==> src/rtl/eater_core.sv <==
// -----------------------------------------------------------------------------
// eater_core
//   Small accumulator CPU: program counter, T0..T4 microstep sequencer,
//   A/B registers, carry/zero flags, one RAM shared by code and data, and an
//   output register. Instructions finish after their last useful step, so
//   NOP-class opcodes take 3 clocks, LDA/STA 4, and ADD/SUB 5.
//   Instruction word: opcode in the top 4 bits, operand in the rest; memory
//   operands use the low ADDR_W bits of the operand.
//
// Parameters
//   DATA_W  word width (opcode = top 4 bits)
//   ADDR_W  RAM address width, depth 2**ADDR_W (ADDR_W <= DATA_W-4)
//
// Ports
//   clock      rising-edge clock
//   reset      synchronous active-high reset (RAM contents survive)
//   run        while halted, start fetching at the next edge
//   prog_we    RAM write strobe, honoured only while halted
//   prog_addr  program-load address
//   prog_data  program-load data
//   out_val    OUT register
//   out_valid  one-cycle pulse in the cycle out_val takes a new value
//   halted     1 while in the HALT state
//   pc         current program counter
// -----------------------------------------------------------------------------
module eater_core #(
   parameter int DATA_W = 8,
   parameter int ADDR_W = 4
) (
   input  logic              clock,
   input  logic              reset,
   input  logic              run,
   input  logic              prog_we,
   input  logic [ADDR_W-1:0] prog_addr,
   input  logic [DATA_W-1:0] prog_data,
   output logic [DATA_W-1:0] out_val,
   output logic              out_valid,
   output logic              halted,
   output logic [ADDR_W-1:0] pc
);

   // Sequencer states: T0..T4 are the microsteps, HALT is the idle/load state.
   localparam logic [2:0] S_T0   = 3'd0;
   localparam logic [2:0] S_T1   = 3'd1;
   localparam logic [2:0] S_T2   = 3'd2;
   localparam logic [2:0] S_T3   = 3'd3;
   localparam logic [2:0] S_T4   = 3'd4;
   localparam logic [2:0] S_HALT = 3'd5;

   localparam logic [3:0] OP_LDA = 4'h1;
   localparam logic [3:0] OP_ADD = 4'h2;
   localparam logic [3:0] OP_SUB = 4'h3;
   localparam logic [3:0] OP_STA = 4'h4;
   localparam logic [3:0] OP_LDI = 4'h5;
   localparam logic [3:0] OP_JMP = 4'h6;
   localparam logic [3:0] OP_JC  = 4'h7;
   localparam logic [3:0] OP_JZ  = 4'h8;
   localparam logic [3:0] OP_OUT = 4'hE;
   localparam logic [3:0] OP_HLT = 4'hF;

   logic [2:0]        state_q, state_d;
   logic [ADDR_W-1:0] pc_q, pc_d;
   logic [ADDR_W-1:0] mar_q, mar_d;
   logic [DATA_W-1:0] ir_q, ir_d;
   logic [DATA_W-1:0] a_q, a_d;
   logic [DATA_W-1:0] b_q, b_d;
   logic              c_q, c_d;
   logic              z_q, z_d;
   logic [DATA_W-1:0] out_q, out_d;
   logic              out_valid_q, out_valid_d;

   logic [DATA_W-1:0] mem [2**ADDR_W];
   logic              mem_we;
   logic [ADDR_W-1:0] mem_waddr;
   logic [DATA_W-1:0] mem_wdata;
   logic [DATA_W-1:0] rd_data;

   logic [3:0]        opcode;
   logic [DATA_W-5:0] opr;
   logic [ADDR_W-1:0] opr_addr;
   logic              is_sub;
   logic [DATA_W-1:0] b_eff;
   logic [DATA_W:0]   sum;

   assign opcode   = ir_q[DATA_W-1 -: 4];
   assign opr      = ir_q[DATA_W-5:0];
   assign opr_addr = opr[ADDR_W-1:0];
   assign rd_data  = mem[mar_q];

   // SUB is A + ~B + 1, so the carry out reads as "no borrow" (A >= B).
   assign is_sub = (opcode == OP_SUB);
   assign b_eff  = is_sub ? ~b_q : b_q;
   assign sum    = {1'b0, a_q} + {1'b0, b_eff} + {{DATA_W{1'b0}}, is_sub};

   always_comb begin
      // NOTE: every signal gets a default before the case so no path leaves
      // one unassigned, which would otherwise infer a latch.
      state_d     = state_q;
      pc_d        = pc_q;
      mar_d       = mar_q;
      ir_d        = ir_q;
      a_d         = a_q;
      b_d         = b_q;
      c_d         = c_q;
      z_d         = z_q;
      out_d       = out_q;
      out_valid_d = 1'b0;
      mem_we      = 1'b0;
      mem_waddr   = prog_addr;
      mem_wdata   = prog_data;

      case (state_q)
         S_HALT: begin
            mem_we = prog_we;
            if (run) state_d = S_T0;
         end
         S_T0: begin
            mar_d   = pc_q;
            state_d = S_T1;
         end
         S_T1: begin
            ir_d    = rd_data;
            pc_d    = pc_q + ADDR_W'(1);
            state_d = S_T2;
         end
         S_T2: begin
            state_d = S_T0;
            case (opcode)
               OP_LDA, OP_ADD, OP_SUB, OP_STA: begin
                  mar_d   = opr_addr;
                  state_d = S_T3;
               end
               OP_LDI: a_d = {4'b0000, opr};
               OP_JMP: pc_d = opr_addr;
               OP_JC:  if (c_q) pc_d = opr_addr;
               OP_JZ:  if (z_q) pc_d = opr_addr;
               OP_OUT: begin
                  out_d       = a_q;
                  out_valid_d = 1'b1;
               end
               OP_HLT: state_d = S_HALT;
               default: ;  // undefined opcodes retire as NOP
            endcase
         end
         S_T3: begin
            state_d = S_T0;
            case (opcode)
               OP_LDA: a_d = rd_data;
               OP_ADD, OP_SUB: begin
                  b_d     = rd_data;
                  state_d = S_T4;
               end
               OP_STA: begin
                  mem_we    = 1'b1;
                  mem_waddr = mar_q;
                  mem_wdata = a_q;
               end
               default: ;
            endcase
         end
         S_T4: begin
            a_d     = sum[DATA_W-1:0];
            c_d     = sum[DATA_W];
            z_d     = (sum[DATA_W-1:0] == '0);
            state_d = S_T0;
         end
         default: state_d = S_HALT;
      endcase
   end

   always_ff @(posedge clock) begin
      // NOTE: state registers use non-blocking assignments so every flop
      // samples the pre-edge values, independent of statement order.
      if (reset) begin
         state_q     <= S_HALT;
         pc_q        <= '0;
         mar_q       <= '0;
         ir_q        <= '0;
         a_q         <= '0;
         b_q         <= '0;
         c_q         <= 1'b0;
         z_q         <= 1'b0;
         out_q       <= '0;
         out_valid_q <= 1'b0;
      end else begin
         state_q     <= state_d;
         pc_q        <= pc_d;
         mar_q       <= mar_d;
         ir_q        <= ir_d;
         a_q         <= a_d;
         b_q         <= b_d;
         c_q         <= c_d;
         z_q         <= z_d;
         out_q       <= out_d;
         out_valid_q <= out_valid_d;
      end
   end

   // NOTE: the RAM has no reset so a loaded program survives reset and the
   // array maps onto plain memory; reset only blocks the write.
   always_ff @(posedge clock) begin
      if (mem_we && !reset) mem[mem_waddr] <= mem_wdata;
   end

   assign out_val   = out_q;
   assign out_valid = out_valid_q;
   assign halted    = (state_q == S_HALT);
   assign pc        = pc_q;

endmodule

==> config.mk <==
export PLATFORM = asap7
export DESIGN_NAME = eater_core
export DESIGN_NICKNAME = d
export VERILOG_FILES = /design/src/rtl/eater_core.sv
export SDC_FILE = /design/constraint.sdc
export NUM_CORES = 1
export LEC_CHECK = 0
export BUFFER_PORTS_ARGS = -buffer_cell BUFx2_ASAP7_75t_R
export CORE_AREA = 1 1 16.3 16.5
export CORNER = BC
export DETAILED_ROUTE_END_ITERATION = 8
export DIE_AREA = 0 0 17.3 17.5
export GPL_TIMING_DRIVEN = 0
export PLACE_DENSITY = 0.86
export SLEW_MARGIN = 20
export SYNTH_ARGS = -nofsm -noshare
export SYNTH_HDL_FRONTEND = slang
export SYNTH_SLANG_ARGS = --single-unit
export TNS_END_PERCENT = 10
==> constraint.sdc <==
# times in ps, capacitances in fF
create_clock -name clock -period 770 [get_ports clock]
set_input_delay 115.5 -clock clock [delete_from_list [all_inputs] [get_ports clock]]
set_output_delay 115.5 -clock clock [all_outputs]
set_load 2 [all_outputs]
==> run summary, run 1 <==
The count of nets left with antenna violations after detail routing is 0. Port buffering added 29 buffers. Buffers added to address setup during post-CTS repair amount to 0. The power per cell area came out at 6996 mW/mm^2.

Counting distinct cell types in the post-synthesis netlist gives just over 40. 30 I/O pins were placed. The fraction of the cycle the final worst path needs came out at 0.4517. The first-pass GRT wire length came out at approximately 4600 um. The tightest min-delay check is of the reg -> reg type.

The final layout contains approximately 1200 nets. The maximum VDD drop came out at about 0.0023 V. The number of detailed-routing iterations run before antenna repair is 4. Timing analysis after detailed placement gives a worst setup slack of 422.3 ps. The critical path class is reg -> reg. The via count came out at 10020. The die boundary height is between 15 and 20 um. The number of endpoints failing setup at the final stage came out at 0. The length of routed M3 wiring came out at 1500 um.

The startpoint kind of the worst setup timing path is a flop. The clock-pin transition on the worst setup and hold timing paths is 14 ps. Of the total synthesized cell area, the portion taken by XOR and XNOR cells is 0.03420. The area growth from synthesis to layout is 8.448%. The die extent in x came out at 17.30 um.

At the pin with the least slew margin, the transition time is 74.90 ps. Traced cell by cell, the critical path runs through INVx1, AND4x2, BUFx2, XNOR2x2, FAx1, NOR2x1, MAJx2, AOI221x1, AO221x1, XOR2x2, AO221x1, OA211x2. CTS placed an instance of BUFx4 at the clock tree root.

In the synthesized netlist the dominant register cell turns out to be DFFHQNx1. Sorting the synthesized cells by area gives the leading types as DFFHQNx1 (38%), NAND2x1 (12%), OA21x2 (11%), OA211x2 (8.3%), AO21x1 (4.6%). For this run, the number of Yosys warnings is 1.

The weighted congestion reported at the end of routability-driven placement is slightly above 0.6. The antenna diode instance count is 0. The fraction of synthesized cell area taken by the top area cell type is 0.3792.

The worst hold-check slack is approximately 45 ps. The global route total overflow is 0. TritonCTS built the clock tree. The effective utilization at floorplan is 0.5840. The number of DRC violations after detailed-routing iteration 0 is 358. The basic-gate share of the synthesized area counting and, or, nand and nor cells came out at 0.2234. After detailed routing, the number of vias per cell comes to ~7.9. After technology mapping, the gate count stands at roughly 1100. Clock latency on the worst-skew pair, taken at its later pin, is 68 ps.

The most common cell in the synthesized netlist is NAND2x1. The longest clock path from root to sink contains 2 buffers. On the critical path, the stage with the largest delay is an instance of DFFHQNx1. For this run, the number of standard cells in the final layout without fillers is about 1300. The final standard cell utilization of the core came out at 0.6333. The finished layout cell area came out at between 100 and 150 um^2. The critical path contains buffers and inverters numbering 2 combined. The number of placed instances, taps included, is between 1000 and 1500. CTS saw between 150 and 200 sinks.

The total leakage power is 104.5 nW. The total routed wire length on the M2 layer is roughly 1100 um. The fmax is roughly 2.9 GHz. The average cell area after synthesis is 0.1250 um^2. The required time at the endpoint of the critical path came out at just over 800 ps. The die footprint came out at about 300 um^2. Setup slack on the critical path of the routed design comes to 422.2 ps. Clock tree synthesis inserted a total of 17 buffers. The total DRC errors in the routed layout is 0. Once placement finished, the instance area stood at about 140 um^2.

By count the netlist is led by NAND2x1 (194), DFFHQNx1 (178), OA21x2 (141). The clock period minus worst slack came out at 347.8 ps. The total length of routed wires is about 3000 um. The number of hold buffers added after CTS was 0. The worst relative slew slack is 0.7659. Of the total synthesized cell area, the portion taken by full adders, half adders and majority gates is 0.002450. The tool flagged a number of max-cap violations equal to 0. The total global routing track utilization came out at 0.1197. The share of cells above drive strength 1 is 0.4005.

The count of pins over their slew limit is 0. By area, the combinational part of the netlist is dominated by compound AO/OA/AOI/OAI gates. The run finished with clean final reports. Once the clock tree was built, the resizer swapped 0 gates to a different size.

The number of global-route vias before repair is about 8900. Along the worst path, the maximum fanout reaches 10. The number of core rows is between 50 and 60. Summed over all instances, the cell type with the most area after synthesis is DFFHQNx1. The synthesized net count came out at between 1000 and 1500. Summed over all nets, the half-perimeter wirelength after detailed placement is around 2100 um.

The final number of hold-violating endpoints is 0. Entering global routing, the biggest net connects 18 pins. The fraction of registers with async set or reset after synthesis came out at 0.

The share of the Yosys chip area taken by registers is 0.3792. The area of the core region came out at 234.4 um^2. The fraction of the mapped netlist area in compound gates came out at 0.2755.

Setup repair after global routing left no endpoint under its margin. The setup TNS after final layout is 0 ps. The setup clock skew after layout came out at 7.483 ps. The wire length per cell is ~2.4 um.

Data arrives at the worst endpoint at 406 ps. CTS built an H-tree with a depth of 4. The worst setup path is captured at a flop. The cell area after synthesis came out at 136.9 um^2. The critical path's top delay family is compound AO/OA/AOI/OAI gates. By instance count, the cell type seen most on the critical path is AO221x1. In this design, the stage delay of the slowest critical-path cell is about 51 ps. The power after layout is approximately 1.0 mW. The synthesized flop and latch total is 178.

After detailed routing, the M4 layer carries between 300 and 400 um of wire.
==> flip-flops by register name, summed over array words and instances (netlist names), named ones only <==
register   flops
a_q            8
b_q            8
c_q            1
ir_q           8
mar_q          4
mem          128
out_val        8
out_valid      1
pc             4
state_q        3
z_q            1
==> routing by layer <==
layer  vias up  share of wire  track usage
M2        5462           0.37       0.2726
M5           0          0.020      0.02441
M4          52           0.11      0.03195
M7           -              0            0
M6           0              0            0
M1        3791              -            -
M3         718           0.50       0.2516
==> worst min-delay path, stage by stage, from the launching register on <==
cell      delay, ps
DFFHQNx1         38
OR3x1            13
OAI21x1           5
==> logic make-up after synthesis <==
kind of cell / Yosys count
XOR/XNOR: 29
flip-flops: 178
AO/OA/AOI/OAI: 352
adder cells (fa/ha/maj): 2
AND/OR/NAND/NOR: 341
buffers and inverters: 193
==> cells in the final DEF (no fill, tap or decap), types with 11 or more instances in the layout <==
master	count
NOR2x1	23
BUFx2	83
INVx1	111
DFFHQNx1	178
NAND2x1	194
OR3x1	40
AND2x2	22
OR2x2	15
BUFx3	14
AND3x1	23
OA21x2	141
XNOR2x2	22
BUFx10	16
AO21x1	72
BUFx4f	11
OA211x2	97
==> final timing paths <==
check | from | to | slack, ps | depth (start not counted)
min reg2reg | z_q | z_q | 45 | 2
max reg2reg | ir_q[4] | a_q[6] | 422 | 12
min | z_q | z_q | 45 | 2
max | ir_q[4] | a_q[6] | 422 | 12
==> power by group <==
part,total (mW),internal [mW],switching [mW]
clock,0.330,0.174,0.156
sequential,0.474,0.437,0.0366
combinational,0.234,0.134,0.100
total,1.04,0.746,0.293
==> cell type report <==
cell class | count | area (um^2)
clock buffer | 20 | 4.359
inverter | 113 | 5.045
timing repair buffer | 29 | 2.114
clock inverter | 12 | 1.764
buffer | 80 | 6.619
fill | 1164 | 85.93
tap | 114 | 3.324
sequential | 178 | 51.90
multi-input combinational | 724 | 73.29
(Power assumes the default switching activity.)
==> run 2: changes to the inputs <==
Settings changed: ABC_AREA set to 1, CORE_AREA 1 1 16.3 16.5 to 1 1 16.6 16.8, DIE_AREA 0 0 17.3 17.5 to 0 0 17.6 17.8, PLACE_DENSITY 0.86 to 0.85.
Clock period 770 ps to 285 ps, I/O delays scaled along.
==> run 2 against run 1 <==
Against the previous run: fmax up 24%; critical path depth down 2; register-to-register slack worse by 420 ps; critical endpoint is now mem[11][3].
==> run summary, run 2 <==
The flow ran to the end, and the final reports show no timing, DRC or antenna violations. In the layout the commonest cells are AO21x1 (316), DFFHQNx1 (175), OAI21x1 (142). The number of endpoints failing setup at the final stage is 0. After synthesis, the cell types taking the most area are DFFHQNx1 (39%), AO21x1 (21%), OAI21x1 (12%), NAND2x1 (4.4%), BUFx2 (3.7%). The deepest clock path buffer count is 2. For this run, the number of standard cells in the final layout without fillers is 1232.

At the worst endpoint, the arrival time is around 330 ps. The total of fill cells in the finished design is 1151. The delay of the slowest cell on the worst path is approximately 53 ps. The wire length per cell came out at ~2.5 um. For this configuration, the core starts out at a cell density of 0.5505. After technology mapping, the gate count stands at 1051. Clock tree synthesis inserted a total of 17 buffers. The power share of the sequential group is 0.436. The internal portion of the total power is 2.248 mW. The pin count of the biggest net entering global routing came out at 17. The count of placed standard cells including taps came out at between 1000 and 1500.

The register with the most flip-flops in the layout has 128 of them. Timing analysis after detailed placement gives a worst setup slack of -10.96 ps. The total net switching power is between 0.9 and 1 mW. The clock latency on the worst-skew pair came out at between 60 and 70 ps.

The synthesized flop and latch total came out at 178. The portion of total power attributed to combinational logic is 0.282. Between clock sinks in the finished design, the worst skew comes to 4.975 ps. The finished layout cell area is 146.8 um^2.

The total leakage power is a little under 90 nW. In this run the number of H-tree levels came out at 4. At the worst endpoint, the required time is ~330 ps. The first-pass GRT wire length came out at ~4600 um. The number of detailed-routing iterations run before antenna repair is 4. The tightest min-delay check is of the in -> reg type.

Wires add up to 3024 um. The die boundary height is approximately 18 um. The max-cap check violation count is 0. The maximum VDD drop came out at ~0.0070 V. The worst setup path is captured at a flop. The post-detailed-placement cell area is about 140 um^2. 30 I/O pins were placed. The transition time at the pin with the least slew margin came out at between 70 and 80 ps. The fraction of synthesized cell area taken by the top area cell type came out at 0.3872.

The number of unique standard cell types used by synthesis is 37. In the synthesized netlist the async set-or-reset flop fraction comes to 0. Among all flip-flop cells after synthesis, the most frequent one is DFFHQNx1. In this run the worst path has a maximum fanout of 10.

The signal on the critical path passes through INVx2, NOR2x2, AND3x4, NAND2x2, BUFx4f, BUFx4f, OA21x2, BUFx2, BUFx4f, OAI21x1. The total routed wire length on the M2 layer came out at approximately 1000 um. The area growth from synthesis to layout came out at 9.484%. The antenna diode instance count came out at 0. The area of the multi-input gates came out at roughly 73 um^2. The cell type contributing the most total cell area after synthesis is DFFHQNx1. Based on the critical path, the design can be clocked at up to 3.560 GHz. The total of hold buffers inserted after clock tree synthesis came out at 0. In the detailed route, the total length drawn on M3 is around 1600 um. The cell area after synthesis came out at ~130 um^2.

After clock tree synthesis, the clock-pin slew on the worst setup and hold paths is 14 ps. The synthesized net count is roughly 1100. The switching power share of the total is 0.3006. The area of the core region came out at 243.5 um^2.

The total global routing track utilization came out at 0.1168. Counting stages on the worst path, the most repeated cell is BUFx4f. The clock period minus worst slack is between 200 and 300 ps. The tree is rooted in a BUFx4. The most frequent standard cell in the layout excluding fill and tap cells is AO21x1.

The critical path in this run is classified as reg -> reg. The area occupied by registers came out at approximately 52 um^2. For this block, the initial DRC count from the detailed router was approximately 240. The final number of hold-violating endpoints came out at 0. The relative contribution of the clock network to total power is 0.282.

The global route total overflow is 0. Setup repair after global routing could not meet its margin everywhere. The worst setup path is launched from a flop. The register area share after synthesis came out at 0.3872. The via count is just under 10000.

The largest individual stage delay along the critical path comes from the cell DFFHQNx2. More flip-flops sit in one register than any other, and that register is mem. The wire length on M4 came out at 365 um. The floorplan step defined a die boundary enclosing 313.3 um^2. The number of global-route vias before repair was 8899.

The HPWL after detailed placement is roughly 2200 um. The count of pins over their slew limit came out at 0. The number of port buffers is 28. The fraction of the cycle the final worst path needs is 0.9856.

The worst relative slew slack came out at 0.7670. The count of nets left with antenna violations after detail routing is 0. The average cell area after synthesis came out at 0.1276 um^2.

The number of core rows is 58. Yosys instantiated no cell more often than AO21x1. The power per cell area is 21900 mW/mm^2.

The number of clock sinks came out at 178. The final worst setup slack came out at between 4 and 5 ps. For this run, design rule violations remaining after detail routing come to 0. The commonest cells after synthesis are AO21x1 (316), DFFHQNx1 (178), OAI21x1 (142). The warning count from the yosys run came out at 1.

After detailed routing, the number of vias per cell comes to 8.053. The net total in the final layout is between 1000 and 1500. The die extent in x is around 18 um. The share of cells above drive strength 1 came out at 0.2204.

TritonCTS built the clock tree. The weighted congestion reported at the end of routability-driven placement came out at about 0.61.
run 2: cell types whose count changed in the layout (fill, tap and decap cells not counted), moves of 11 or more:
| cell | change |
|---|---|
| OR2x2 | -15 |
| OA211x2 | -83 |
| AOI21x1 | +34 |
| OAI21x1 | +132 |
| INVx1 | -50 |
| OR3x1 | -39 |
| NAND2x1 | -126 |
| AND2x2 | -11 |
| XNOR2x2 | -20 |
| OA21x2 | -104 |
| AO21x1 | +244 |
run 2: final timing paths:
check                  from          to  slack [ps]  cells after the start
setup / recovery    ir_q[7]  mem[11][3]           4                     10
hold / removal          run  state_q[1]           5                      4
setup reg to reg    ir_q[7]  mem[11][3]           4                     10
hold reg to reg   mem[3][6]   mem[3][6]          43                      2
run 2: per-stage QoR:
step	util	hold WS (ps)	setup TNS, ps	total power, mW
2_1_floorplan	-	41.59	0	2.207
3_3_place_gp	0.5727	42.27	-23.51	2.307
3_5_place_dp	0.5727	42.84	-163.1	2.320
4_1_cts	0.5979	5.680	-93.22	3.199
5_1_grt	0.6027	4.842	-51.90	3.280
6_report	0.6027	5.218	0	3.214
run 2: final cells by class:
class,instances,area share
Buffer,79,0.04460
Clock buffer,25,0.03546
Clock inverter,6,0.005861
Inverter,66,0.02016
Multi-Input combinational cell,728,0.4995
Sequential cell,178,0.3539
Tap cell,116,0.02305
Timing Repair Buffer,34,0.01748
run 2: power by group through the flow:
stage	sequential (mW)	combinational [mW]	clock, mW
after global routing	1.41	0.938	0.931
after global placement	1.43	0.879	0
after detailed placement	1.43	0.890	0
after floorplan	1.41	0.794	0
after CTS	1.40	0.893	0.905
final	1.40	0.907	0.907
run 2: timing repair:
| action | CTS | global route |
|---|---|---|
| pin swaps | 0 | 2 |
| setup buffers | 0 | 6 |
| endpoints found under the setup margin | 83 | 129 |
| resized for setup | 5 | 28 |
run 2: worst max-delay path, delay by kind of cell (launching register included):
kind | cells | cell delay (ps)
buffers and inverters | 5 | 112
DFF | 1 | 53
and+or+nand+nor | 3 | 49
AOI/OAI and AO/OA | 2 | 33
run 2: kinds of logic after synthesis:
family / Yosys count / synth area share
adder cells (fa/ha/maj): 2 / 0.002501
AO/OA/AOI/OAI: 556 / 0.4127
buffers and inverters: 145 / 0.06688
AND/OR/NAND/NOR: 155 / 0.1126
flip-flops: 178 / 0.3872
XOR/XNOR: 15 / 0.01816
run 2: per-layer routing:
layer | vias to the layer above | track usage | share of wire
M7 | - | 0 | 0
M6 | 0 | 0 | 0
M5 | 0 | 0.02108 | 0.020
M4 | 64 | 0.02302 | 0.12
M3 | 710 | 0.2520 | 0.52
M2 | 5406 | 0.2691 | 0.34
M1 | 3741 | - | -
==> run 3: changes to the inputs <==
Settings changed: CORE_AREA 1 1 16.6 16.8 to 1 1 22.3 11.9, DIE_AREA 0 0 17.6 17.8 to 0 0 23.3 12.9, PLACE_DENSITY 0.85 to not set, PLACE_DENSITY_LB_ADDON set to 0.2.
Clock period 285 ps to 290 ps, I/O delays scaled along.
==> run 3 against run 2 <==
Against the previous run: critical endpoint is now z_q; non-clock buffer count is 5 lower; count of clock-buffer cells in the layout is 4 higher; global-route usage is 2.3 points higher; final area is 1.1% lower.
==> run summary, run 3 (synthesis gave the netlist of run 2 again) <==
The CTS buffer count is 17. By startpoint and endpoint, the worst setup path is classified as reg -> reg. The total leakage power came out at just under 90 nW.

The worst min-delay path category is in -> reg. The total global routing track utilization is 0.1394. The wire length per cell is about 2.8 um. The worst setup path is launched from a flop. In this run the core area contains 40 standard-cell rows.

The flow ran to the end, and the final reports show no timing, DRC or antenna violations. More flip-flops sit in one register than any other, and that register is mem. The register with the most flip-flops in the layout has about 130 of them. Global routing finished with a remaining overflow of 0. The maximum level of the CTS H-tree came out at 4. The worst setup path is captured at a flop. The total DRC errors in the routed layout is 0.

The maximum VDD drop is 0.009275 V. The number of global-route vias before repair came out at 8629. The total of hold buffers inserted after clock tree synthesis is 0. The weighted congestion reported at the end of routability-driven placement came out at 0.6675.

The post-detailed-placement cell area came out at ~140 um^2. Clock skew on the completed layout was measured at 4.608 ps. The critical path's top delay family is XOR/XNOR gates. The detailed router placed a little over 10000 vias in this run. TritonCTS built the clock tree. For the worst-skew pair, the clock arrives at the later sink with an insertion delay of approximately 66 ps. The tool flagged a number of max-cap violations equal to 0. The power per cell area is 22050 mW/mm^2. The number of detailed-routing iterations run before antenna repair is 4. Of all nets on the critical path, the largest fanout is 10.

On the critical path, the stage with the largest delay is an instance of DFFHQNx2. The library cell used most frequently in the layout, excluding fill and tap cells, is AO21x1. The area of the core region came out at 229.2 um^2.

The first-pass GRT wire length came out at roughly 5000 um. The detailed placement HPWL is between 2000 and 3000 um. At the worst endpoint, the required time is ~340 ps.

During I/O placement, the number of pins put on the boundary was 30. The share of cells above drive strength 1 came out at 0.2167. The number of endpoints failing setup at the final stage came out at 0. Traced cell by cell, the critical path runs through BUFx6f, NOR2x2, NAND2x2, XOR2x1, XOR2x2, NOR2x2, NAND3x1, NAND2x1, XOR2x2, NAND3x1, AOI21x1.

The worst endpoint data arrival time came out at roughly 340 ps. The top cell types in the final layout, fill and taps aside, are AO21x1 (316), DFFHQNx1 (175), OAI21x1 (142). The number of buffers and inverters on the critical path is 1. The clock period minus worst slack is 283.6 ps. The antenna diode instance count came out at 0. After filler insertion, the fill cell instance count of the layout stands at between 1000 and 1500. The die extent in x came out at around 23 um. The worst relative slew slack came out at 0.7535. The count of nets left with antenna violations after detail routing is 0. The finished layout cell area came out at 145.1 um^2.

The post-detailed-route via-to-cell ratio came out at 8.551. Setup repair after global routing could not meet its margin everywhere. The die covers around 300 um^2. The die boundary height is roughly 13 um. The number of port buffers came out at 28. The total length of routed wires is about 3400 um. The fmax is ~3.5 GHz. The tree is rooted in a BUFx4.

The delay of the slowest cell on the worst path is between 40 and 50 ps. The pin count of the biggest net entering global routing came out at 17. The area growth from synthesis to layout is 8.244%. The setup TNS after final layout is 0 ps. The transition time at the pin with the least slew margin came out at ~80 ps.

The initial utilization of the core area, before any placement, comes to 0.5849. The final number of hold-violating endpoints was 0. Counting along the longest clock path gives a buffer depth of 2. The clock-pin transition on the worst setup and hold timing paths came out at 13 ps.

The net total in the final layout came out at 1116. CTS saw ~180 sinks. The count of pins over their slew limit is 0.

The fraction of the cycle the final worst path needs came out at 0.9780. After the first detailed-routing iteration, the DRC count stood at between 300 and 400.
-- run 3: worst min-delay path: stages --
cell and delay, ps:
BUFx2 10, INVx1 4, AO21x1 16, AOI21x1 7
-- run 3: final timing paths --
kind	start	to	slack (ps)	cells after the start
setup / recovery	ir_q[5]	z_q	6	11
hold / removal	run	state_q[1]	3	4
setup reg to reg	ir_q[5]	z_q	6	11
hold reg to reg	mem[11][2]	mem[11][2]	43	2
-- run 3: area by class of cell --
cell class | instances | area [um^2] | area share
Buffer | 79 | 6.357 | 0.04381
Clock buffer | 29 | 5.788 | 0.03989
Clock inverter | 3 | 0.2479 | 0.001708
Tap cell | 80 | 2.333 | 0.01608
Inverter | 66 | 2.945 | 0.02030
Multi-Input combinational cell | 728 | 73.31 | 0.5052
Timing Repair Buffer | 29 | 2.187 | 0.01507
Sequential cell | 178 | 51.95 | 0.3580
-- run 3: where the power goes --
group / total (mW) / switching [mW] / leakage [nW] / internal, mW
registers: 1.38 / 0.120 / 26.0 / 1.26
clock network: 0.914 / 0.357 / 5.65 / 0.558
logic: 0.906 / 0.477 / 56.7 / 0.429
total: 3.20 / 0.953 / 88.3 / 2.25
-- run 3: through the flow --
stage | hold WS, ps | cells | util | worst slack [ps] | power (mW)
6_report | 3.430 | 1192 | 0.6331 | 6.372 | 3.199
5_1_grt | 1.377 | 1192 | 0.6331 | -3.971 | 3.270
3_5_place_dp | 42.69 | 1159 | 0.6040 | -7.808 | 2.295
4_1_cts | 1.472 | 1191 | 0.6306 | -4.590 | 3.182
2_1_floorplan | 41.59 | 1051 | - | 16.38 | 2.169
3_3_place_gp | 42.33 | 1159 | 0.6040 | -6.912 | 2.287
-- run 3: per-layer routing --
metal	track usage	wire (um)	up-vias
M2	0.4064	1433	5471
M5	0.02330	38	2
M4	0.07368	717	58
M6	0	3	0
M7	0	0	-
M3	0.1940	1196	930
M1	-	-	3732
-- run 3: repair_timing --
item,in CTS,in global routing
hold endpoints to repair,0,0
setup endpoints to repair,56,129
cloned,0,0
resized for setup,4,21
pin swaps,0,3
setup buffers,0,1
